Note: the PDK is modified. The flow below ran on IHP SG13G2 with a modified .lib file, in which the cells' delays, pin capacitances and power were randomly rescaled. The results are therefore not those of the original IHP SG13G2. The other PDK files (.lef, .gds, wire RC) are unchanged.

--- config.mk ---
export PLATFORM = ihp-sg13g2
export DESIGN_NAME = rr_mux_arbiter
export DESIGN_NICKNAME = d
export VERILOG_FILES = /design/src/rtl/rr_mux_arbiter_pkg.sv /design/src/rtl/rr_mux_arbiter_mux4_w.sv /design/src/rtl/rr_mux_arbiter.sv
export SDC_FILE = /design/constraint.sdc
export NUM_CORES = 1
export LEC_CHECK = 0
export BUFFER_PORTS_ARGS = -buffer_cell sg13g2_buf_2
export CAP_MARGIN = 20
export CORE_MARGIN = 20
export CORE_UTILIZATION = 50
export CTS_CLUSTER_DIAMETER = 200
export DETAILED_ROUTE_END_ITERATION = 6
export LIB_FILES = /design/modified/sg13g2_stdcell_typ_1p20V_25C.lib
export PLACE_DENSITY = 0.77
export SLEW_MARGIN = 40
export SYNTH_ARGS = -nofsm -noshare
export SYNTH_HDL_FRONTEND = slang
export SYNTH_SLANG_ARGS = --single-unit
--- constraint.sdc ---
create_clock -name clk -period 1.25 [get_ports clk]
set_clock_uncertainty 0.05 [all_clocks]
set_input_delay 0.125 -clock clk [delete_from_list [all_inputs] [get_ports clk]]
set_output_delay 0.125 -clock clk [all_outputs]
set_load 0.02 [all_outputs]
--- src/rtl/rr_mux_arbiter_pkg.sv ---
// Shared definitions for the round-robin mux arbiter.
//   state_e        : controller state encoding (StIdle = no owner, StOwn = grant held)
//   HoldMaxDefault : default tenure limit while another requester waits
//   pick_t/rr_pick : rotating first-set search over a 4-bit request vector
//   onehot4        : 2-bit index to 4-bit one-hot
package rr_mux_arbiter_pkg;

    typedef enum logic {
        StIdle = 1'b0,
        StOwn  = 1'b1
    } state_e;

    localparam int unsigned HoldMaxDefault = 4;

    typedef struct packed {
        logic       found;
        logic [1:0] idx;
    } pick_t;

    // First set bit of cand, searching start, start+1, ... modulo 4.
    // Iterates from the farthest offset down so the nearest hit is written last.
    function automatic pick_t rr_pick(input logic [3:0] cand, input logic [1:0] start);
        pick_t      p;
        logic [1:0] c;
        p.found = 1'b0;
        p.idx   = start;
        for (int k = 3; k >= 0; k--) begin
            c = start + 2'(k);
            if (cand[c]) begin
                p.found = 1'b1;
                p.idx   = c;
            end
        end
        return p;
    endfunction

    function automatic logic [3:0] onehot4(input logic [1:0] idx);
        return 4'b0001 << idx;
    endfunction

endpackage

--- src/rtl/rr_mux_arbiter_mux4_w.sv ---
// mux4_w: combinational WIDTH-bit 4:1 multiplexer.
//   d0..d3 : data inputs
//   sel    : select, 2'd0 picks d0
//   y      : selected data
module mux4_w #(
    parameter int unsigned WIDTH = 8
) (
    input  logic [WIDTH-1:0] d0,
    input  logic [WIDTH-1:0] d1,
    input  logic [WIDTH-1:0] d2,
    input  logic [WIDTH-1:0] d3,
    input  logic [1:0]       sel,
    output logic [WIDTH-1:0] y
);

    always_comb begin
        y = d0;
        unique case (sel)
            2'd0: y = d0;
            2'd1: y = d1;
            2'd2: y = d2;
            2'd3: y = d3;
            default: y = d0;
        endcase
    end

endmodule

--- src/rtl/rr_mux_arbiter.sv ---
// rr_mux_arbiter: four-requester round-robin arbiter driving a shared registered 4:1 mux.
// An owner keeps the grant while it requests, but after HOLD_MAX consecutive cycles it
// yields to any other waiting requester.
//   clk       : clock, rising edge
//   rst_n     : synchronous active-low reset
//   req       : request per requester
//   d0..d3    : requester data
//   grant     : one-hot owner, zero when idle
//   sel       : owner index (mux select), held while idle
//   out_data  : registered mux output, held while idle
//   out_valid : out_data carries a live owner's data
module rr_mux_arbiter
    import rr_mux_arbiter_pkg::*;
#(
    parameter int unsigned WIDTH    = 8,
    parameter int unsigned HOLD_MAX = HoldMaxDefault
) (
    input  logic             clk,
    input  logic             rst_n,
    input  logic [3:0]       req,
    input  logic [WIDTH-1:0] d0,
    input  logic [WIDTH-1:0] d1,
    input  logic [WIDTH-1:0] d2,
    input  logic [WIDTH-1:0] d3,
    output logic [3:0]       grant,
    output logic [1:0]       sel,
    output logic [WIDTH-1:0] out_data,
    output logic             out_valid
);

    localparam logic [7:0] HoldLast = 8'(HOLD_MAX - 1);

    state_e           state;
    logic [1:0]       ptr;
    logic [7:0]       hold;
    logic [WIDTH-1:0] mux_y;
    pick_t            pick_any;
    pick_t            pick_rot;

    mux4_w #(
        .WIDTH (WIDTH)
    ) u_mux (
        .d0  (d0),
        .d1  (d1),
        .d2  (d2),
        .d3  (d3),
        .sel (sel),
        .y   (mux_y)
    );

    // pick_rot excludes the current owner so a rotation only lands on someone else.
    assign pick_any = rr_pick(req, ptr);
    assign pick_rot = rr_pick(req & ~grant, ptr);

    always_ff @(posedge clk) begin
        if (!rst_n) begin
            state     <= StIdle;
            grant     <= 4'b0000;
            sel       <= 2'd0;
            ptr       <= 2'd0;
            hold      <= 8'd0;
            out_data  <= '0;
            out_valid <= 1'b0;
        end else begin
            if (state == StOwn) begin
                out_data <= mux_y;
            end
            out_valid <= (state == StOwn) && req[sel];

            case (state)
                StIdle: begin
                    if (pick_any.found) begin
                        state <= StOwn;
                        grant <= onehot4(pick_any.idx);
                        sel   <= pick_any.idx;
                        ptr   <= pick_any.idx + 2'd1;
                        hold  <= 8'd0;
                    end
                end
                StOwn: begin
                    if (!req[sel]) begin
                        // Owner released: hand over directly, or fall idle with sel held.
                        if (pick_any.found) begin
                            grant <= onehot4(pick_any.idx);
                            sel   <= pick_any.idx;
                            ptr   <= pick_any.idx + 2'd1;
                        end else begin
                            state <= StIdle;
                            grant <= 4'b0000;
                        end
                        hold <= 8'd0;
                    end else if (hold < HoldLast) begin
                        hold <= hold + 8'd1;
                    end else if (pick_rot.found) begin
                        grant <= onehot4(pick_rot.idx);
                        sel   <= pick_rot.idx;
                        ptr   <= pick_rot.idx + 2'd1;
                        hold  <= 8'd0;
                    end else begin
                        // Nobody else waiting: restart the tenure window.
                        hold <= 8'd0;
                    end
                end
                default: begin
                    state <= StIdle;
                    grant <= 4'b0000;
                end
            endcase
        end
    end

endmodule

--- ihp-sg13g2_excerpts/config.mk ---
# Excerpt of ihp-sg13g2/config.mk
# The design's config.mk overrides what is set with ?=.
export DONT_USE_CELLS += \
sg13g2_lgcp_1 \
sg13g2_sighold \
sg13g2_slgcp_1 \
sg13g2_dfrbp_2
export MIN_ROUTING_LAYER    ?= Metal2
export MAX_ROUTING_LAYER    ?= Metal5
--- ihp-sg13g2_excerpts/tech.lef ---
# Excerpt of ihp-sg13g2/lef/sg13g2_tech.lef
LAYER Metal2
  TYPE ROUTING ;
  DIRECTION VERTICAL ;
  PITCH 0.48 ;
  WIDTH 0.20 ;
END Metal2
LAYER Metal3
  TYPE ROUTING ;
  DIRECTION HORIZONTAL ;
  PITCH 0.42 ;
  WIDTH 0.20 ;
END Metal3
LAYER Metal4
  TYPE ROUTING ;
  DIRECTION VERTICAL ;
  PITCH 0.48 ;
  WIDTH 0.20 ;
END Metal4
LAYER Metal5
  TYPE ROUTING ;
  DIRECTION HORIZONTAL ;
  PITCH 0.42 ;
  WIDTH 0.20 ;
END Metal5
# Excerpt of ihp-sg13g2/lef/sg13g2_stdcell.lef
SITE CoreSite
  CLASS CORE ;
  SIZE 0.48 BY 3.78 ;
END CoreSite
--- ihp-sg13g2_excerpts/setRC.tcl ---
# Excerpt of ihp-sg13g2/setRC.tcl
# kohm/um and pF/um, for estimates until the routed wires are extracted.
set_layer_rc -layer Metal2 -resistance 2.53519E-03 -capacitance 1.69121E-04
set_layer_rc -layer Metal3 -resistance 1.54329E-03 -capacitance 1.82832E-04
set_layer_rc -layer Metal4 -resistance 6.31424E-04 -capacitance 1.66454E-04
set_layer_rc -layer Metal5 -resistance 6.84051E-04 -capacitance 8.57431E-05
set_wire_rc -signal -resistance 2.07259E-03 -capacitance 1.73072E-04
set_wire_rc -clock -resistance 2.48603E-03 -capacitance 1.44812E-04
--- ihp-sg13g2_excerpts/modified/cells.lib ---
/* modified .lib: these are not the original PDK's values */
/* An excerpt, not the whole library; the values are the modified ones that the flow read. Cells:
   for some kinds of gate, the type with the most instances after synthesis of run 1. It also covers
   part of the worst setup path after layout of run 1. Some of that path's arcs have their delay
   table, with only the index points near the path's slews and loads. Of an arc's conditions, only
   those that set its delay on the path are kept. Further tables are examples, with their first few
   index points only. Other cells, attributes and tables are omitted. */
/* /design/modified/sg13g2_stdcell_typ_1p20V_25C.lib (modified) */
library (sg13g2_stdcell_typ_1p20V_25C) {
  delay_model : table_lookup;
  capacitive_load_unit (1,pf);
  leakage_power_unit : "1pW";
  time_unit : "1ns";
  voltage_unit : "1V";
  nom_voltage : 1.2;
  power_lut_template (POWER_7x7ds1) {
    variable_1 : input_transition_time;
    variable_2 : total_output_net_capacitance;
  }
  lu_table_template (TIMING_DELAY_7x7ds1) {
    variable_1 : input_net_transition;
    variable_2 : total_output_net_capacitance;
  }
  power_lut_template (passive_POWER_7x1ds1) {
    variable_1 : input_transition_time;
  }
  cell (sg13g2_a21oi_1) {
    area : 9.072;
    cell_leakage_power : 125.925;
    pin (Y) {
      direction : "output";
      function : "!((A1*A2)+B1)";
      max_capacitance : 0.3;
      timing () {
        related_pin : "A2";
        timing_sense : negative_unate;
        timing_type : combinational;
        cell_rise (TIMING_DELAY_7x7ds1) {
          index_1 ("0.0186, 0.0966, 0.174");
          index_2 ("0.001, 0.0234, 0.039");
          values ( \
            "0.0450553, 0.15289, 0.226974", \
            "0.0681621, 0.180102, 0.254302", \
            "0.0821115, 0.20293, 0.277845" \
          );
        }
      }
      internal_power () {
        related_pin : "B1";
        rise_power (POWER_7x7ds1) {
          index_1 ("0.0186, 0.0966, 0.174");
          index_2 ("0.001, 0.0234, 0.039");
          values ( \
            "0.00114649, 0.00137523, 0.00135413", \
            "0.0011161, 0.00124801, 0.00127256", \
            "0.00119482, 0.00120887, 0.00123929" \
          );
        }
      }
    }
    pin (A1) {
      direction : "input";
      capacitance : 0.00322489;
      rise_capacitance : 0.00319493;
      fall_capacitance : 0.00325485;
    }
    pin (A2) {
      direction : "input";
      capacitance : 0.00326295;
      rise_capacitance : 0.00331253;
      fall_capacitance : 0.00321338;
    }
    pin (B1) {
      direction : "input";
      capacitance : 0.00307977;
      rise_capacitance : 0.00315522;
      fall_capacitance : 0.00300434;
    }
  }
  cell (sg13g2_a221oi_1) {
    area : 14.5152;
    pin (Y) {
      direction : "output";
      function : "!((A1*A2)+(B1*B2)+C1)";
      max_capacitance : 0.3;
      timing () {
        related_pin : "A2";
        timing_sense : negative_unate;
        timing_type : combinational;
        when : "(A1 * B1 * !B2 * !C1)";
        cell_rise (TIMING_DELAY_7x7ds1) {
          index_1 ("0.0186, 0.0966");
          index_2 ("0.001, 0.0234");
          values ( \
            "0.0972692, 0.260989", \
            "0.122088, 0.286838" \
          );
        }
      }
    }
    pin (A1) {
      direction : "input";
      capacitance : 0.00317421;
      rise_capacitance : 0.00314714;
      fall_capacitance : 0.00320128;
    }
    pin (A2) {
      direction : "input";
      capacitance : 0.00321264;
      rise_capacitance : 0.00326431;
      fall_capacitance : 0.00316098;
    }
    pin (B1) {
      direction : "input";
      capacitance : 0.00312925;
      rise_capacitance : 0.00312034;
      fall_capacitance : 0.00313815;
    }
    pin (B2) {
      direction : "input";
      capacitance : 0.00323203;
      rise_capacitance : 0.00330122;
      fall_capacitance : 0.00316286;
    }
    pin (C1) {
      direction : "input";
      capacitance : 0.00305581;
      rise_capacitance : 0.00313871;
      fall_capacitance : 0.00297292;
    }
  }
  cell (sg13g2_a22oi_1) {
    area : 10.8486;
    pin (Y) {
      direction : "output";
      function : "!((A1*A2)+(B1*B2))";
      max_capacitance : 0.3;
      timing () {
        related_pin : "A2";
        timing_sense : negative_unate;
        timing_type : combinational;
        when : "(A1 * B1)";
        cell_fall (TIMING_DELAY_7x7ds1) {
          index_1 ("0.0186, 0.0966, 0.174");
          index_2 ("0.001, 0.0234, 0.039");
          values ( \
            "0.0396735, 0.117549, 0.170196", \
            "0.0644283, 0.148161, 0.201138", \
            "0.0812695, 0.174942, 0.229857" \
          );
        }
      }
    }
    pin (A1) {
      direction : "input";
      capacitance : 0.00332086;
      rise_capacitance : 0.00329621;
      fall_capacitance : 0.00334552;
    }
    pin (A2) {
      direction : "input";
      capacitance : 0.00331239;
      rise_capacitance : 0.00336735;
      fall_capacitance : 0.00325743;
    }
    pin (B1) {
      direction : "input";
      capacitance : 0.00325052;
      rise_capacitance : 0.0033973;
      fall_capacitance : 0.00310375;
    }
    pin (B2) {
      direction : "input";
      capacitance : 0.00322647;
      rise_capacitance : 0.00329431;
      fall_capacitance : 0.00315864;
    }
  }
  cell (sg13g2_and2_1) {
    area : 9.072;
    cell_leakage_power : 107.336;
    pin (X) {
      direction : "output";
      function : "(A*B)";
      max_capacitance : 0.3;
      timing () {
        related_pin : "A";
        timing_sense : positive_unate;
        timing_type : combinational;
        cell_rise (TIMING_DELAY_7x7ds1) {
          index_1 ("0.174, 0.3294, 0.6408");
          index_2 ("0.001, 0.0234, 0.039");
          values ( \
            "0.12918, 0.205411, 0.252772", \
            "0.161423, 0.240804, 0.287901", \
            "0.204417, 0.291641, 0.338623" \
          );
        }
      }
    }
    pin (A) {
      direction : "input";
      capacitance : 0.00249171;
      rise_capacitance : 0.00249348;
      fall_capacitance : 0.00248993;
    }
    pin (B) {
      direction : "input";
      capacitance : 0.0024854;
      rise_capacitance : 0.00253771;
      fall_capacitance : 0.00243309;
    }
  }
  cell (sg13g2_buf_1) {
    area : 7.2576;
    cell_leakage_power : 146.722;
    pin (X) {
      direction : "output";
      function : "A";
      max_capacitance : 0.3;
      timing () {
        related_pin : "A";
        timing_sense : positive_unate;
        timing_type : combinational;
        cell_rise (TIMING_DELAY_7x7ds1) {
          index_1 ("0.0186, 0.0966, 0.174");
          index_2 ("0.001, 0.0234");
          values ( \
            "0.0357846, 0.0830268", \
            "0.0597415, 0.107444", \
            "0.0747274, 0.122961" \
          );
        }
      }
    }
    pin (A) {
      direction : "input";
      capacitance : 0.002535;
      rise_capacitance : 0.00256786;
      fall_capacitance : 0.00250214;
    }
  }
  cell (sg13g2_dfrbpq_1) {
    area : 48.9888;
    cell_leakage_power : 627.935;
    pin (Q) {
      direction : "output";
      function : "IQ";
      max_capacitance : 0.3;
      timing () {
        related_pin : "CLK";
        timing_sense : non_unate;
        timing_type : rising_edge;
        cell_rise (TIMING_DELAY_7x7ds1) {
          index_1 ("0.0186, 0.0966");
          index_2 ("0.0234, 0.039");
          values ( \
            "0.166167, 0.198654", \
            "0.194776, 0.227351" \
          );
        }
      }
    }
    pin (CLK) {
      direction : "input";
      capacitance : 0.00246502;
      rise_capacitance : 0.00264272;
      fall_capacitance : 0.00225769;
      internal_power () {
        rise_power (passive_POWER_7x1ds1) {
          index_1 ("0.0186, 0.0966, 0.174");
          values ( \
            "0.00751182, 0.00724914, 0.00726709" \
          );
        }
      }
    }
    pin (D) {
      direction : "input";
      capacitance : 0.00126346;
      rise_capacitance : 0.00125448;
      fall_capacitance : 0.00127245;
    }
    pin (RESET_B) {
      direction : "input";
      capacitance : 0.00452713;
      rise_capacitance : 0.00453597;
      fall_capacitance : 0.00451976;
    }
    ff (IQ,IQN) {
      clear : "RESET_B'";
      clocked_on : "CLK";
      next_state : "D";
    }
  }
  cell (sg13g2_inv_1) {
    area : 5.4432;
    cell_leakage_power : 64.2633;
    pin (Y) {
      direction : "output";
      function : "!(A)";
      max_capacitance : 0.3;
      timing () {
        related_pin : "A";
        timing_sense : negative_unate;
        timing_type : combinational;
        cell_fall (TIMING_DELAY_7x7ds1) {
          index_1 ("0.0186, 0.0966");
          index_2 ("0.0234, 0.039, 0.0648");
          values ( \
            "0.079363, 0.117269, 0.179879", \
            "0.129635, 0.17103, 0.235026" \
          );
        }
      }
    }
    pin (A) {
      direction : "input";
      capacitance : 0.00392841;
      rise_capacitance : 0.0039993;
      fall_capacitance : 0.00385752;
    }
  }
  cell (sg13g2_mux4_1) {
    area : 38.1024;
    cell_leakage_power : 478.924;
    pin (X) {
      direction : "output";
      function : "(A0*(!S0*!S1))+(A1*(S0*!S1))+(A2*(!S0*S1))+(A3*(S0*S1))";
      max_capacitance : 0.3;
      timing () {
        related_pin : "A0";
        timing_sense : positive_unate;
        timing_type : combinational;
        cell_rise (TIMING_DELAY_7x7ds1) {
          index_1 ("0.0186, 0.0966");
          index_2 ("0.001, 0.0234");
          values ( \
            "0.136118, 0.215003", \
            "0.168742, 0.24776" \
          );
        }
      }
      internal_power () {
        related_pin : "S1";
        rise_power (POWER_7x7ds1) {
          index_1 ("0.0186, 0.0966");
          index_2 ("0.001, 0.0234");
          values ( \
            "0.00661846, 0.00688475", \
            "0.00687958, 0.00720212" \
          );
        }
      }
    }
    pin (A0) {
      direction : "input";
      capacitance : 0.00281022;
      rise_capacitance : 0.00285414;
      fall_capacitance : 0.00276631;
    }
    pin (A1) {
      direction : "input";
      capacitance : 0.00278734;
      rise_capacitance : 0.00282856;
      fall_capacitance : 0.00274613;
    }
    pin (A2) {
      direction : "input";
      capacitance : 0.00280886;
      rise_capacitance : 0.00285103;
      fall_capacitance : 0.00276669;
    }
    pin (A3) {
      direction : "input";
      capacitance : 0.00287124;
      rise_capacitance : 0.00291222;
      fall_capacitance : 0.00283024;
    }
    pin (S0) {
      direction : "input";
      capacitance : 0.00833127;
      rise_capacitance : 0.00992897;
      fall_capacitance : 0.00673357;
    }
    pin (S1) {
      direction : "input";
      capacitance : 0.00506823;
      rise_capacitance : 0.00512403;
      fall_capacitance : 0.00501243;
    }
  }
  cell (sg13g2_nand2b_1) {
    area : 9.072;
    cell_leakage_power : 133.763;
    pin (Y) {
      direction : "output";
      function : "!(!A_N*B)";
      max_capacitance : 0.3;
      timing () {
        related_pin : "A_N";
        timing_sense : positive_unate;
        timing_type : combinational;
        cell_rise (TIMING_DELAY_7x7ds1) {
          index_1 ("0.0186, 0.0966, 0.174");
          index_2 ("0.001, 0.0234");
          values ( \
            "0.0380256, 0.085821", \
            "0.062372, 0.110584", \
            "0.0777267, 0.12638" \
          );
        }
      }
    }
    pin (A_N) {
      direction : "input";
      capacitance : 0.00199554;
      rise_capacitance : 0.00202217;
      fall_capacitance : 0.00196891;
    }
    pin (B) {
      direction : "input";
      capacitance : 0.00269258;
      rise_capacitance : 0.0027979;
      fall_capacitance : 0.00258727;
    }
  }
  cell (sg13g2_nor2_1) {
    area : 7.2576;
    cell_leakage_power : 64.6803;
    pin (Y) {
      direction : "output";
      function : "!(A+B)";
      max_capacitance : 0.3;
      timing () {
        related_pin : "A";
        timing_sense : negative_unate;
        timing_type : combinational;
        cell_rise (TIMING_DELAY_7x7ds1) {
          index_1 ("0.0186, 0.0966, 0.174");
          index_2 ("0.001, 0.0234, 0.039");
          values ( \
            "0.0302025, 0.1245, 0.189141", \
            "0.0472396, 0.146909, 0.211767", \
            "0.056497, 0.166461, 0.232147" \
          );
        }
      }
    }
    pin (A) {
      direction : "input";
      capacitance : 0.00279743;
      rise_capacitance : 0.00277121;
      fall_capacitance : 0.00282365;
    }
    pin (B) {
      direction : "input";
      capacitance : 0.00268554;
      rise_capacitance : 0.00275335;
      fall_capacitance : 0.00261771;
    }
  }
  cell (sg13g2_o21ai_1) {
    area : 9.072;
    cell_leakage_power : 84.8488;
    pin (Y) {
      direction : "output";
      function : "!((A1+A2)*B1)";
      max_capacitance : 0.3;
      timing () {
        related_pin : "A1";
        timing_sense : negative_unate;
        timing_type : combinational;
        cell_rise (TIMING_DELAY_7x7ds1) {
          index_1 ("0.0186, 0.0966, 0.174");
          index_2 ("0.001, 0.0234, 0.039");
          values ( \
            "0.0447838, 0.14983, 0.221759", \
            "0.0638834, 0.171541, 0.24366", \
            "0.0763023, 0.190123, 0.262505" \
          );
        }
      }
    }
    pin (A1) {
      direction : "input";
      capacitance : 0.00367499;
      rise_capacitance : 0.00377596;
      fall_capacitance : 0.00357402;
    }
    pin (A2) {
      direction : "input";
      capacitance : 0.00364125;
      rise_capacitance : 0.00384502;
      fall_capacitance : 0.00343749;
    }
    pin (B1) {
      direction : "input";
      capacitance : 0.0034985;
      rise_capacitance : 0.00359659;
      fall_capacitance : 0.00340041;
    }
  }
  cell (sg13g2_or2_1) {
    area : 9.072;
    cell_leakage_power : 71.2349;
    pin (X) {
      direction : "output";
      function : "(A+B)";
      max_capacitance : 0.3;
      timing () {
        related_pin : "A";
        timing_sense : positive_unate;
        timing_type : combinational;
        cell_rise (TIMING_DELAY_7x7ds1) {
          index_1 ("0.0186, 0.0966");
          index_2 ("0.001, 0.0234, 0.039");
          values ( \
            "0.0411477, 0.0893089, 0.121015", \
            "0.0682772, 0.11682, 0.148565" \
          );
        }
      }
    }
    pin (A) {
      direction : "input";
      capacitance : 0.00338219;
      rise_capacitance : 0.00336924;
      fall_capacitance : 0.00339512;
    }
    pin (B) {
      direction : "input";
      capacitance : 0.00314705;
      rise_capacitance : 0.00321808;
      fall_capacitance : 0.00307602;
    }
  }
  cell (sg13g2_tiehi) {
    area : 7.2576;
    cell_leakage_power : 36.001;
    pin (L_HI) {
      direction : "output";
      function : "1";
    }
  }
  cell (sg13g2_xnor2_1) {
    area : 14.5152;
    cell_leakage_power : 128.546;
    pin (Y) {
      direction : "output";
      function : "!(A^B)";
      max_capacitance : 0.3;
      timing () {
        related_pin : "A";
        timing_sense : non_unate;
        timing_type : combinational;
        cell_rise (TIMING_DELAY_7x7ds1) {
          index_1 ("0.0186, 0.0966, 0.174");
          index_2 ("0.001, 0.0234");
          values ( \
            "0.0484125, 0.165909", \
            "0.0729246, 0.194539", \
            "0.088152, 0.219267" \
          );
        }
      }
    }
    pin (A) {
      direction : "input";
      capacitance : 0.00618397;
      rise_capacitance : 0.00622048;
      fall_capacitance : 0.00614746;
    }
    pin (B) {
      direction : "input";
      capacitance : 0.00559714;
      rise_capacitance : 0.00562057;
      fall_capacitance : 0.00557371;
    }
  }
}
# results with the modified .lib
=== Word level (Yosys, flattened, before mapping) ===
Cells that the tools add are included.

* Bits in registers: 26
* Output and inout bits: 15
* Word-level logic and storage cells: 84

* Order comparisons: 6
* Muxes and demuxes: 50
* Reductions and logical operators: 4
* $add $sub $neg: 6
* Shift operators: 2
* Bitwise logic cells: 3
* Equal/unequal tests: 6

{| class="wikitable"
|+ Operator list
! operator !! count
|-
| one-hot mux 8 bit (4 select lines) || 1
|-
| 2-to-1 mux 3 bit || 8
|-
| 2-to-1 mux 8 bit || 3
|-
| 2-to-1 mux 4 bit || 5
|-
| binary-select mux 1 bit (select 2 bit) || 9
|-
| 2-to-1 mux 2 bit || 8
|-
| one-hot mux 8 bit (2 select lines) || 1
|-
| less-than comparator 2 x 3 -> 1 bit (second input constant) || 5
|-
| 2-to-1 mux 1 bit || 11
|-
| adder 8 x 1 -> 8 bit (second input constant) || 1
|-
| less-than comparator 8 x 2 -> 1 bit (second input constant) || 1
|-
| one-hot mux 2 bit (2 select lines) || 2
|-
| one-hot mux 4 bit (2 select lines) || 1
|-
| left shift 1 x 2 -> 4 bit (first input constant) || 2
|-
| adder 2 x 1 -> 2 bit (second input constant) || 3
|-
| != test 3 bit (second input constant) || 2
|-
| adder 2 bit (second input constant) || 2
|-
| AND 4 bit || 1
|-
| == test 2 bit (second input constant) || 2
|-
| inverter 4 bit || 1
|-
| AND reduction 3 bit || 1
|-
| == test 2 x 1 -> 1 bit (second input constant) || 1
|-
| zero test 2 bit || 1
|-
| != test 2 bit (second input constant) || 1
|-
| 4 further kinds || 4
|}

=== Longest topological paths before layout ===
Gate-level depths: netlist of run 1.

* Depth in word-level cells: 13
* Gate-level depth with buffers: 8

=== Hierarchy ===
From an unflattened synthesis of run 1, not the netlist that was laid out.

* Cells, all modules: 181
* Area, all modules: 2,754.1 sq um

{| class="wikitable"
|+ Modules (own cells, without submodules)
! module !! instances !! cells an instance !! area each (sq um) !! sequential area each (sq um)
|-
| rr_mux_arbiter || 1 || 171 || 2,394.8 || 979.8
|-
| mux4_w || 1 || 10 || 359.3 || 0.0
|}

=== Least setup slack after synthesis of run 1 ===
No wires, ideal clock.

* Path type: reg2reg
* From: register sel[0]
* To: register ptr[0]
* Slack: 219 ps
* Buffers on the path: 2
* Data required time: 1,112 ps
* Setup time: 88 ps
* Cell stages (with the launch flop): 8
* Clock period less this slack: 1,031 ps
* Arrival time: 894 ps
* Path through: dfrbpq_1 > buf_16 > mux4_1 > and2_1 > buf_4 > a21o_1 > a21oi_1 > nor2b_1

* Word-level cells in the longest chain between the ends: 4

{| class="wikitable"
|+ RTL lines
! element !! RTL line !! RTL
|-
| from (decl) || rr_mux_arbiter.sv:26 || <nowiki>output logic [1:0] sel,</nowiki>
|-
| from (signal assigned) || rr_mux_arbiter.sv:75 || <nowiki>sel <= pick_any.idx;</nowiki>
|-
| from (signal assigned) || rr_mux_arbiter.sv:85 || <nowiki>sel <= pick_any.idx;</nowiki>
|-
| from (signal assigned) || rr_mux_arbiter.sv:96 || <nowiki>sel <= pick_rot.idx;</nowiki>
|-
| binary-select mux 1 bit (select 2 bit) * || rr_mux_arbiter.sv:81 || <nowiki>if (!req[sel]) begin</nowiki>
|-
| 2-to-1 mux 1 bit (not written as such) * || rr_mux_arbiter.sv:81 ||
|-
| 2-to-1 mux 2 bit or != test 3 bit (tied branches) || - ||
|-
| one-hot mux 2 bit (2 select lines) or AND reduction 2 bit (tied branches) || - ||
|-
| to (signal assigned) || rr_mux_arbiter.sv:76 || <nowiki>ptr <= pick_any.idx + 2'd1;</nowiki>
|-
| to (signal assigned) || rr_mux_arbiter.sv:86 || <nowiki>ptr <= pick_any.idx + 2'd1;</nowiki>
|-
| to (signal assigned) || rr_mux_arbiter.sv:97 || <nowiki>ptr <= pick_rot.idx + 2'd1;</nowiki>
|-
| to (decl) || rr_mux_arbiter.sv:34 || <nowiki>logic [1:0] ptr;</nowiki>
|}

Mark *: on every way between the ends. The rest lies on a longest branch, timed or not. The select of a mux whose other input is x is not followed.
A chain may end at the register's enable or synchronous reset.

=== Final worst setup path of run 1 ===
* From: register ptr[0]
* To: register grant[1]

* Word-level cells in the longest chain between the ends: 12

{| class="wikitable"
|+ RTL lines
! element !! RTL line !! RTL
|-
| adder 2 bit || rr_mux_arbiter_pkg.sv:28 || <nowiki>c = start + 2'(k);</nowiki>
|-
| binary-select mux 1 bit (select 2 bit) || rr_mux_arbiter_pkg.sv:29 || <nowiki>if (cand[c]) begin</nowiki>
|-
| 2-to-1 mux 1 bit (not written as such) || rr_mux_arbiter_pkg.sv:29 ||
|-
| 2-to-1 mux 3 bit (4 in a row) || rr_mux_arbiter_pkg.sv:29 ||
|-
| left shift 1 x 2 -> 4 bit || rr_mux_arbiter_pkg.sv:38 || <nowiki>return 4'b0001 << idx;</nowiki>
|-
| 2-to-1 mux 4 bit || rr_mux_arbiter.sv:94 || <nowiki>end else if (pick_rot.found) begin</nowiki>
|-
| 2-to-1 mux 4 bit || rr_mux_arbiter.sv:92 || <nowiki>end else if (hold < HoldLast) begin</nowiki>
|-
| 2-to-1 mux 4 bit || rr_mux_arbiter.sv:81 ||
|-
| one-hot mux 4 bit (2 select lines) || rr_mux_arbiter.sv:70 || <nowiki>case (state)</nowiki>
|-
| to (signal assigned) || rr_mux_arbiter.sv:74 || <nowiki>grant <= onehot4(pick_any.idx);</nowiki>
|-
| to (signal assigned) || rr_mux_arbiter.sv:84 || <nowiki>grant <= onehot4(pick_any.idx);</nowiki>
|-
| to (signal assigned) || rr_mux_arbiter.sv:95 || <nowiki>grant <= onehot4(pick_rot.idx);</nowiki>
|-
| to (decl) || rr_mux_arbiter.sv:25 || <nowiki>output logic [3:0] grant,</nowiki>
|}

Parallel ways exist; a longest one is shown, timed or not. The select of a mux whose other input is x is not followed.

=== Use of the excerpt's cells after synthesis of run 1 ===
{| class="wikitable"
|+ Cells by type
! cell !! count !! total area (sq um)
|-
| a21oi_1 || 23 || 208.7
|-
| nor2_1 || 22 || 159.7
|-
| dfrbpq_1 || 20 || 979.8
|-
| o21ai_1 || 15 || 136.1
|-
| mux4_1 || 9 || 342.9
|-
| a22oi_1 || 8 || 86.8
|-
| nand2b_1 || 7 || 63.5
|-
| inv_1 || 7 || 38.1
|-
| buf_1 || 5 || 36.3
|-
| and2_1 || 4 || 36.3
|-
| xnor2_1 || 2 || 29.0
|-
| a221oi_1 || 1 || 14.5
|-
| or2_1 || 1 || 9.1
|-
| tiehi || 1 || 7.3
|-
| types not in the excerpt (13) || 35 || 397.4
|-
| total || 160 || 2,545.3
|}

=== Worst setup path after layout of run 1, arc by arc ===
Extracted parasitics: loads include the wires, and delays are computed at the effective capacitance, not at the whole load.

* Path type: reg2reg
* Launch clock arrival: 0.1273 ns

{| class="wikitable"
|+ Arc by arc
! cell !! timing arc !! edges !! wire delay to the input (ns) !! slew at the input (ns) !! fanout !! load capacitance (pF) !! cell delay (ns) !! output arrival (ns)
|-
| dfrbpq_1 || CLK to Q || rise to rise || 0.0000 || 0.0243 || 5 || 0.0288 || 0.1792 || 0.3065
|-
| inv_1 || A to Y || rise to fall || 0.0004 || 0.0920 || 5 || 0.0255 || 0.1320 || 0.4389
|-
| a21o_1 || A1 to X || fall to fall || 0.0002 || 0.1015 || 1 || 0.0042 || 0.1084 || 0.5475
|-
| a221oi_1 || A2 to Y || fall to rise || 0.0000 || 0.0248 || 4 || 0.0234 || 0.2625 || 0.8100
|-
| and2_1 || A to X || rise to rise || 0.0005 || 0.2828 || 2 || 0.0103 || 0.1842 || 0.9947
|-
| a22oi_1 || A2 to Y || rise to fall || 0.0001 || 0.0644 || 1 || 0.0045 || 0.0670 || 1.0618
|-
| a21oi_1 || A2 to Y || fall to rise || 0.0000 || 0.0511 || 1 || 0.0017 || 0.0582 || 1.1200
|}

* Arrival time: 1.1200 ns
* Data required time: 1.2391 ns
* Slack: 0.1192 ns

# results with the modified .lib
==> results of run 1 <==
layer usage:
layer | GRT usage, % | routed length (um) | vias to the layer above
Metal3 | 8.353 | 2034 | 13
Metal2 | 18.28 | 3374 | 545
Metal4 | 0 | 52 | 3
Metal5 | 0 | 6 | -
Metal1 | - | - | 721
through the flow:
step	cells	cell area, um2	setup slack, ps
finish	235	3166	119.2
global route	235	3166	42.90
CTS	235	3166	125.0
detailed placement	230	3094	138.1
global placement	230	3094	183.3
floorplan	179	2684	218.6
where the power goes:
group	switching, mW	internal (mW)	total (mW)
Sequential	0.0428	0.652	0.695
Clock	0.124	0.117	0.241
Combinational	0.263	0.187	0.450
worst register-to-register path, stage by stage (launching register included):
cell and delay (ps):
dfrbpq_1 180, inv_1 130, a21o_1 110, a221oi_1 260
and2_1 180, a22oi_1 70, a21oi_1 60
cell usage in the layout (no fill, tap or decap), drive strengths merged, types with 3 or more instances in the layout:
cell / count
mux4: 9
o21ai: 15
dfrbpq: 20
nand2b: 8
inv: 7
nor2b: 14
a21oi: 23
and2: 4
buf: 65
nor2: 22
nand3: 5
nand2: 3
tiehi: 20
a22oi: 8
a21o: 3
cell families after synthesis:
kind of cell,after synthesis,synth area share [%]
and+or+nand+nor,61,20.82
buffers and inverters,16,6.202
AOI/OAI and AO/OA,50,19.02
DFF,20,38.49
muxes,9,13.47
other,1,0.2851
xor gates and xnor gates,3,1.711
worst paths after layout:
kind,from,slack (ps),end,cells past startpoint
worst max register to register,ptr[0]$_SDFFE_PN0P_,120,grant[1]$_SDFFE_PN0P_,6
worst min-delay path,rst_n,80,grant[3]$_SDFFE_PN0P_,3
worst min register to register,out_data[2]$_SDFFE_PN0P_,200,out_data[2]$_SDFFE_PN0P_,3
worst max-delay path,ptr[0]$_SDFFE_PN0P_,120,grant[1]$_SDFFE_PN0P_,6
registers in the layout, indices dropped and copies added, names as in the netlist:
register and cells:
grant 4, hold 2, out_data 8, out_valid 1, ptr 2, sel 2
state 1
area by class of cell:
class | count | area [um2] | share of cell area [%]
Clock buffer | 5 | 72.58 | 2.292
Inverter | 7 | 38.10 | 1.203
Multi-Input combinational cell | 123 | 1401 | 44.24
Sequential cell | 20 | 979.8 | 30.95
Tie cell | 20 | 145.2 | 4.585
Timing Repair Buffer | 60 | 529.8 | 16.73
==> key figures, run 1 <==
Worst setup path
  – Crit-path max cell delay: 260 ps
  – Critical Path, Cell by Cell: inv_1, a21o_1, a221oi_1, and2_1, a22oi_1, a21oi_1
  – Critical path peak fanout: 5
  – Crit path arrival time: 1120 ps
  – CP bufs+invs: 1
  – Worst Setup End Kind: flip-flop
  – Worst Setup Start Kind: flip-flop
  – WP data required: 1240 ps
  – Worst path slowest cell: a221oi_1
  – Cell family with most CP delay: compound AO/OA/AOI/OAI gates
  – Worst Setup Path Type: reg -> reg

Layout
  – Layout cell share with drive strength beyond 1: 25.11%
  – Layout area overhead: 24.38%
  – N_diodes: 0
  – Fillers: 239
  – Final Util: 65.50%
  – Final #Nets: 275

Clock tree
  – CTS resizes: 0
  – Clock Tree Buf Depth: 2
  – CTS tree: done
  – Cts hold-fix bufs: 0
  – CTS Buf Count: 5
  – Root buffer cell: buf_4
  – H-tree levels: 2
  – Skew-Pair Late Insertion Delay: 130 ps
  – CTS sink cnt: 20
  – Postcts setup bufs: 0
  – Clk slew on worst S/H paths: 30 ps

Global routing
  – First-pass GRT wire length: 8.582 mm
  – GRT Total Usage: 6.318%
  – Vias in the first global route: 1347
  – Total congestion overflow: 0
  – Antenna violations before repair: 0
  – Largest net degree at the start of global routing: 9

Yosys
  – Area contributors post-synth: dfrbpq_1 (38%), mux4_1 (13%), a21oi_1 (8.2%)
  – Most used DFF post-synth: dfrbpq_1
  – Top cells by count, synth: a21oi_1 (23), nor2_1 (22), dfrbpq_1 (20)
  – Cell area after synthesis: 2546 um2
  – #FFs+latches synth: 20
  – Cell variety after synth: 27
  – Post-synth top area share: 38.49%
  – Sequential fraction of the synthesis area: 38.49%
  – Most frequent cell after synthesis: a21oi_1
  – Dominant cell type by area after synthesis: dfrbpq_1
  – Avg Cell Area, Syn: 15.91 um2
  – Yosys warning count: 1
  – Mapped Cells: 160

Detailed routing
  – Number of DRC markers in iteration 0: 66
  – Vias: 1282
  – Antenna-violating nets left: 0
  – Drt first pass iters: 4
  – WL/cell: 23.27 um
  – Drt drc: 0
  – Routed WL: 5.468 mm
  – Vias per inst: 5.455

Power
  – Final Total Pwr: 1.386 mW
  – Pleak: 96.26 nW
  – Worst VDD drop: 10030 uV
  – Cell Pwr Density: 437.8 nW/um2

STA
  – TNS Setup: 0 ps
  – Max-slew headroom: 88.72%
  – RSZ-0062 raised after global routing: false
  – Period utilisation layout: 90.47%
  – Final min period: 1131 ps
  – Pins over their fanout limit: 0
  – Worst Tran Pin Value: 282.8 ps
  – Fin Hold WS: 84.01 ps
  – Final setup viols: 0
  – Final Slew Violations: 0
  – Fmax: 884.3 MHz
  – Final hold violations: 0

Place
  – Post-DP HPWL: 4.618 mm
  – Buffers on Ports: 52
  – Routability congestion estimate: 0.5328

Die
  – Die height: 111.4 um
  – # IOs: 53
  – Site Rows: 18
  – Die Wd: 111.4 um
  – Tap Cells: 0
  – Core ar.: 4834 um2
  – Die footprint: 12400 um2
  – Initial core utilization: 52.67%

Outcome
  – Status: completed

Run
  – Max Cap Viol: 0

Worst hold path
  – Hold Crit Class: in -> reg
Note: power is estimated with default switching activity, not from simulation.
==> inputs of run 2 (changes only) <==
--- a/config.mk
+++ b/config.mk
@@ -8,11 +8,11 @@
 export BUFFER_PORTS_ARGS = -buffer_cell sg13g2_buf_2
 export CAP_MARGIN = 20
 export CORE_MARGIN = 20
-export CORE_UTILIZATION = 50
+export CORE_UTILIZATION = 46
 export CTS_CLUSTER_DIAMETER = 200
 export DETAILED_ROUTE_END_ITERATION = 6
 export LIB_FILES = /design/modified/sg13g2_stdcell_typ_1p20V_25C.lib
-export PLACE_DENSITY = 0.77
+export PLACE_DENSITY = 0.74
 export SLEW_MARGIN = 40
 export SYNTH_ARGS = -nofsm -noshare
 export SYNTH_HDL_FRONTEND = slang
==> constraint.sdc (replaced) <==
create_clock -name clk -period 1 [get_ports clk]
set_clock_uncertainty 0.05 [all_clocks]
set_input_delay 0.1 -clock clk [delete_from_list [all_inputs] [get_ports clk]]
set_output_delay 0.1 -clock clk [all_outputs]
set_load 0.02 [all_outputs]
# results with the modified .lib
==> run 2 against run 1 <==
Worst hold slack got worse by 31 ps. Die area is 5.5% higher. Clock power up 49%. Critical endpoint is now sel[1]$_SDFFE_PN0P_.
==> key figures, run 2 (synthesis gave the netlist of run 1 again) <==
Die
  – Die height: 114.4 um (+2.7%)
  – Initial core utilization: 50.61% (-2.1 points)
  – Die footprint: 13090 um2 (+5.5%)
  – Die Wd: 114.4 um (+2.7%)
  – Core ar.: 5030 um2 (+4.1%)
  – # IOs: 53 (unchanged)
  – Tap Cells: 0 (unchanged)
  – Site Rows: 18 (unchanged)

Clock tree
  – CTS Buf Count: 5 (unchanged)
  – CTS sink cnt: 20 (unchanged)
  – Root buffer cell: buf_4
  – CTS tree: done
  – Clk slew on worst S/H paths: 30 ps (about the same)
  – Skew-Pair Late Insertion Delay: 130 ps (about the same)
  – Clock Tree Buf Depth: 2 (unchanged)
  – H-tree levels: 2 (unchanged)

Place
  – DP Worst Slack: 41.14 ps (-96.94 ps)
  – Post-DP HPWL: 4.989 mm (+8.0%)
  – Buffers on Ports: 52 (unchanged)
  – Placed Area: 3172 um2 (+2.5%)
  – Routability congestion estimate: 0.4713 (-12%)

Global routing
  – First-pass GRT wire length: 9.100 mm (+6.0%)
  – Largest net degree at the start of global routing: 9 (unchanged)
  – Total congestion overflow: 0 (unchanged)
  – Antenna violations before repair: 0 (unchanged)
  – GRT Total Usage: 6.464% (+0.15 points)
  – Vias in the first global route: 1385 (+2.8%)

STA
  – Final Slew Violations: 0 (unchanged)
  – Fmax: 1057 MHz (+20%)
  – Period utilisation layout: 94.62% (+4.2 points)
  – Worst Tran Pin Value: 188.6 ps (-94.20 ps)
  – Pins over their fanout limit: 0 (unchanged)
  – Final hold violations: 0 (unchanged)
  – Final setup viols: 0 (unchanged)
  – Max-slew headroom: 92.48% (+3.8 points)
  – Worst setup slack after layout: 53.78 ps (-65.39 ps)
  – Final min period: 946.2 ps (-184.6 ps)
  – TNS Setup: 0 ps (unchanged)
  – RSZ-0062 raised after global routing: true

Layout
  – Max reg flops: 8 (unchanged)
  – Layout cell share with drive strength beyond 1: 27.27% (+2.2 points)
  – Most common cell after layout, fill and taps aside: buf_2
  – N_diodes: 0 (unchanged)
  – Largest registers: out_data: 8 flops, grant: 4 flops
  – Final #Nets: 290 (+5.5%)
  – Design Area, Final: 3328 um2 (+5.1%)
  – Register with the most flip-flops: out_data
  – Most frequent cells in the layout: buf_2 (55), a21oi_1 (23), buf_1 (22)
  – Layout area overhead: 30.72%

Detailed routing
  – Drt drc: 0 (unchanged)
  – Drt first pass iters: 4 (unchanged)
  – WL/cell: 24.34 um (+4.6%)
  – Routed WL: 6.157 mm (+13%)
  – Antenna-violating nets left: 0 (unchanged)
  – Number of DRC markers in iteration 0: 79 (+20%)
  – Vias: 1429 (+11%)
  – Vias per inst: 5.648 (+3.5%)

Worst setup path
  – Worst Setup Path Type: reg -> reg
  – Worst Setup End Kind: flip-flop
  – Crit path arrival time: 940 ps (-180 ps)
  – Critical path peak fanout: 6 (+1)
  – Worst Setup Start Kind: flip-flop
  – WP data required: 990 ps (-250 ps)

Power
  – Worst VDD drop: 4450 uV (-56%)
  – Pleak: 99.19 nW (+3.0%)
  – Cell Pwr Density: 553.5 nW/um2 (+26%)

Run
  – Max Cap Viol: 0 (unchanged)

Worst hold path
  – Hold Crit Class: in -> reg

Outcome
  – Status: completed
-- run 2: changes by cell type in the layout (fill, tap and decap cells not counted), moves of 2 or more --
cell,previous run,this run
buf_1,8,22
buf_2,52,55
dfrbpq_1,20,18
dfrbpq_2,0,2
-- run 2: metal layers --
metal / vias to the layer above / routed length [um] / global-route usage (%) / share of wire (%)
Metal4: 0 / 142 / 0 / 2.3
Metal5: - / 0 / 0 / 0
Metal3: 38 / 2396 / 8.880 / 39
Metal1: 756 / - / - / -
Metal2: 635 / 3618 / 18.15 / 59
-- run 2: worst max-delay path: stages (launching register included) --
cell and delay [ps]:
dfrbpq_2 160, mux4_1 240, and2_2 140, a21o_1 120, a22oi_1 90, a21oi_1 60
-- run 2: area by class of cell --
class | count | area, um2
clock buffers | 8 | 94.35
multi-input cells | 123 | 1415
repair buffers | 75 | 651.4
inverters | 7 | 38.10
tie cells | 20 | 145.2
fillers | 259 | 1702
flip-flops and latches | 20 | 983.4
-- run 2: what timing repair did --
action | 4_1_cts | 5_1_grt
hold buffers | 0 | 0
gates resized for setup | 0 | 6
setup endpoints to repair | 0 | 8
setup buffers | 0 | 5
-- run 2: through the flow --
stage	instances	total power, mW	hold slack, ps	util [%]
after detailed placement	240	1.465	193.7	63.06
after global routing	253	1.958	51.44	66.16
after CTS	248	1.827	51.77	64.94
final	253	1.842	52.81	66.16
after global placement	240	1.440	185.6	63.06
after floorplan	179	1.276	112.6	-
-- run 2: final timing paths --
check | startpoint | depth (start not counted) | slack, ps | to
setup / recovery | sel[0]$_SDFFE_PN0P_ | 5 | 50 | sel[1]$_SDFFE_PN0P_
hold / removal | rst_n | 3 | 50 | grant[0]$_SDFFE_PN0P_
setup reg to reg | sel[0]$_SDFFE_PN0P_ | 5 | 50 | sel[1]$_SDFFE_PN0P_
hold reg to reg | grant[1]$_SDFFE_PN0P_ | 2 | 200 | grant[1]$_SDFFE_PN0P_
-- run 2: power by group --
part	total, mW	switching, mW	internal (mW)
clock network	0.359	0.184	0.174
logic	0.619	0.359	0.260
registers	0.864	0.0476	0.816
total	1.84	0.591	1.25
==> inputs of run 3 (changes only) <==
--- a/config.mk
+++ b/config.mk
@@ -5,14 +5,15 @@
 export SDC_FILE = /design/constraint.sdc
 export NUM_CORES = 1
 export LEC_CHECK = 0
+export ABC_AREA = 1
 export BUFFER_PORTS_ARGS = -buffer_cell sg13g2_buf_2
 export CAP_MARGIN = 20
 export CORE_MARGIN = 20
-export CORE_UTILIZATION = 46
+export CORE_UTILIZATION = 50
 export CTS_CLUSTER_DIAMETER = 200
 export DETAILED_ROUTE_END_ITERATION = 6
 export LIB_FILES = /design/modified/sg13g2_stdcell_typ_1p20V_25C.lib
-export PLACE_DENSITY = 0.74
+export PLACE_DENSITY = 0.73
 export SLEW_MARGIN = 40
 export SYNTH_ARGS = -nofsm -noshare
 export SYNTH_HDL_FRONTEND = slang
==> constraint.sdc (replaced) <==
create_clock -name clk -period 1.2 [get_ports clk]
set_clock_uncertainty 0.05 [all_clocks]
set_input_delay 0.12 -clock clk [delete_from_list [all_inputs] [get_ports clk]]
set_output_delay 0.12 -clock clk [all_outputs]
set_load 0.02 [all_outputs]
# results with the modified .lib
==> run 3 against run 2 <==
Synthesized area rose by 25%. Cell count rose by 39%. Synthesized cell count rose by 68%. Non-clock buffer count fell by 10. Worst hold slack improved by 60 ps. Maximum frequency fell by 14%. Design area rose by 16%. Power rose by 65%. Register-to-register slack improved by 40 ps. Critical endpoint is now grant[3]$_SDFFE_PN0P_.
==> key figures, run 3 <==
Detailed routing
  – WL/cell: 19.88 um (-18%)
  – Drt drc: 0 (unchanged)
  – Antenna-violating nets left: 0 (unchanged)
  – Routed WL: 6.998 mm (+14%)
  – Vias per inst: 5.341 (-5.4%)
  – Number of DRC markers in iteration 0: 96 (+22%)
  – Drt first pass iters: 4 (unchanged)
  – Vias: 1880 (+32%)

Yosys
  – Avg Cell Area, Syn: 11.84 um2 (-26%)
  – Most frequent cell after synthesis: nand2_1
  – Cell variety after synth: 26 (-3.7%)
  – #FFs+latches synth: 20 (unchanged)
  – Dominant cell type by area after synthesis: dfrbpq_1
  – Most used DFF post-synth: dfrbpq_1
  – Area contributors post-synth: dfrbpq_1 (31%), nand2_1 (13%), nor2_1 (8.4%)
  – Sequential fraction of the synthesis area: 30.77% (-7.7 points)
  – Top cells by count, synth: nand2_1 (57), nor2_1 (37), o21ai_1 (22)
  – Cell area after synthesis: 3184 um2 (+25%)
  – Mapped Cells: 269 (+68%)
  – Post-synth top area share: 30.77% (-7.7 points)
  – Yosys warning count: 1 (unchanged)

Layout
  – Fillers: 340 (+31%)
  – Register area: 979.8 um2 (-0.37%)
  – Multi-input gate area: 1889 um2 (+33%)
  – Register with the most flip-flops: out_data
  – Final #Nets: 392 (+35%)
  – Final Util: 64.52% (-1.6 points)
  – Non-filler cells, final: 352 (+39%)
  – Layout cell share with drive strength beyond 1: 25.85% (-1.4 points)
  – Max reg flops: 8 (unchanged)
  – Layout area overhead: 21.31%
  – Most frequent cells in the layout: nand2_1 (57), buf_2 (53), nor2_1 (37)
  – Largest registers: out_data: 8 flops, grant: 4 flops
  – Most common cell after layout, fill and taps aside: nand2_1
  – N_diodes: 0 (unchanged)

Worst setup path
  – WP data required: 1200 ps (+210 ps)
  – Critical path peak fanout: 8 (+2)
  – Crit path arrival time: 1100 ps (+160 ps)
  – Worst Setup Start Kind: flip-flop
  – Worst Setup End Kind: flip-flop
  – Worst Setup Path Type: reg -> reg

Global routing
  – Total congestion overflow: 0 (unchanged)
  – GRT Total Usage: 6.881% (+0.42 points)
  – Largest net degree at the start of global routing: 9 (unchanged)
  – Antenna violations before repair: 0 (unchanged)
  – First-pass GRT wire length: 11.30 mm (+24%)
  – Vias in the first global route: 1933 (+40%)

Power
  – Pleak: 116.7 nW (+18%)
  – Cell Pwr Density: 785.9 nW/um2 (+42%)
  – Final Total Pwr: 3.036 mW (+65%)
  – Worst VDD drop: 12790 uV (+190%)

STA
  – Fmax: 905.6 MHz (-14%)
  – Final min period: 1104 ps (+158.0 ps)
  – RSZ-0062 raised after global routing: false
  – TNS Setup: 0 ps (unchanged)
  – Pins over their fanout limit: 0 (unchanged)
  – Max-slew headroom: 92.57% (+0.096 points)
  – Period utilisation layout: 92.02% (-2.6 points)
  – Final hold violations: 0 (unchanged)
  – Final Slew Violations: 0 (unchanged)
  – Worst Tran Pin Value: 186.2 ps (-2.401 ps)
  – Fin Hold WS: 112.7 ps (+59.93 ps)
  – Final setup viols: 0 (unchanged)

Clock tree
  – Cts hold-fix bufs: 0 (unchanged)
  – Clock Tree Buf Depth: 2 (unchanged)
  – Postcts setup bufs: 0 (unchanged)
  – CTS sink cnt: 20 (unchanged)
  – Skew-Pair Late Insertion Delay: 130 ps (about the same)
  – Clk slew on worst S/H paths: 30 ps (about the same)
  – CTS tree: done
  – CTS Buf Count: 5 (unchanged)
  – H-tree levels: 2 (unchanged)
  – Root buffer cell: buf_4
  – CTS resizes: 0 (unchanged)

Place
  – Post-DP HPWL: 5.902 mm (+18%)
  – Routability congestion estimate: 0.5008 (+6.3%)
  – Placed cells: 347 (+45%)
  – Buffers on Ports: 52 (unchanged)

Die
  – Die footprint: 14350 um2 (+9.7%)
  – # IOs: 53 (unchanged)
  – Site Rows: 20 (+2)
  – Tap Cells: 0 (unchanged)
  – Initial core utilization: 53.18% (+2.6 points)
  – Die Wd: 119.8 um (+4.7%)
  – Core ar.: 5988 um2 (+19%)
  – Die height: 119.8 um (+4.7%)

Worst hold path
  – Hold Crit Class: in -> reg

Outcome
  – Status: completed

Run
  – Max Cap Viol: 0 (unchanged)
## run 3: cell count changes after synthesis, sizes merged, moves of 8 or more
| cell | change |
|---|---|
| nand2 | +67 |
| nor2 | +22 |
| inv | +21 |
| nand3 | +14 |
| mux4 | -9 |
| nor3 | +9 |
| a22oi | -8 |
## run 3: kinds of logic after synthesis
logic type / share of synthesized area (%)
compound gates: 17.15
flops: 30.77
buf+inv: 9.687
other cells: 0.2279
simple gates: 42.17
## run 3: layout make-up
type | count | area share, %
clock buffers | 5 | 1.879
inverters | 28 | 5.402
multi-input cells | 214 | 48.90
flip-flops and latches | 20 | 25.36
tie cells | 20 | 3.758
repair buffers | 65 | 14.70
## run 3: critical path, cell delays in order, from the launching register on
cell      delay [ps]
dfrbpq_1         210
buf_1            130
nand2_1           40
nand2_1           50
nand2_2           40
nand2_1           40
nor2_2            20
nand2_2           60
inv_4             50
nand2_2           20
nand2_2           30
nor2_2           110
inv_4             60
nor3_2            70
nor2_1            20
## run 3: power by group
group          internal (mW)  total (mW)  switching [mW]
combinational          0.552        1.87            1.32
sequential             0.795       0.906           0.111
clock                  0.123       0.259           0.136
total                   1.47        3.04            1.57
## run 3: final timing paths
| kind | end | slack, ps | startpoint | cells past startpoint |
|---|---|---|---|---|
| worst min-delay path | out_data[3]$_SDFFE_PN0P_ | 110 | d0[3] | 3 |
| worst min register to register | out_data[1]$_SDFFE_PN0P_ | 180 | out_data[1]$_SDFFE_PN0P_ | 2 |
| worst max-delay path | grant[3]$_SDFFE_PN0P_ | 100 | ptr[0]$_SDFFE_PN0P_ | 14 |
| worst max register to register | grant[3]$_SDFFE_PN0P_ | 100 | ptr[0]$_SDFFE_PN0P_ | 14 |
## run 3: through the flow
step / worst slack [ps] / instance area [um2]
detailed placement: 112.1 / 3790
finish: 95.81 / 3863
floorplan: 273.8 / 3322
global placement: 136.2 / 3790
CTS: 110.8 / 3863
global route: 3.160 / 3863
## run 3: per-layer routing
layer   GRT usage, %  vias up  wire [um]  share of wire (%)
Metal1             -     1043          -                  -
Metal4             0        0        111                1.6
Metal2         17.78      812       3945                 56
Metal5             0        -          0                  0
Metal3         10.66       25       2941                 42
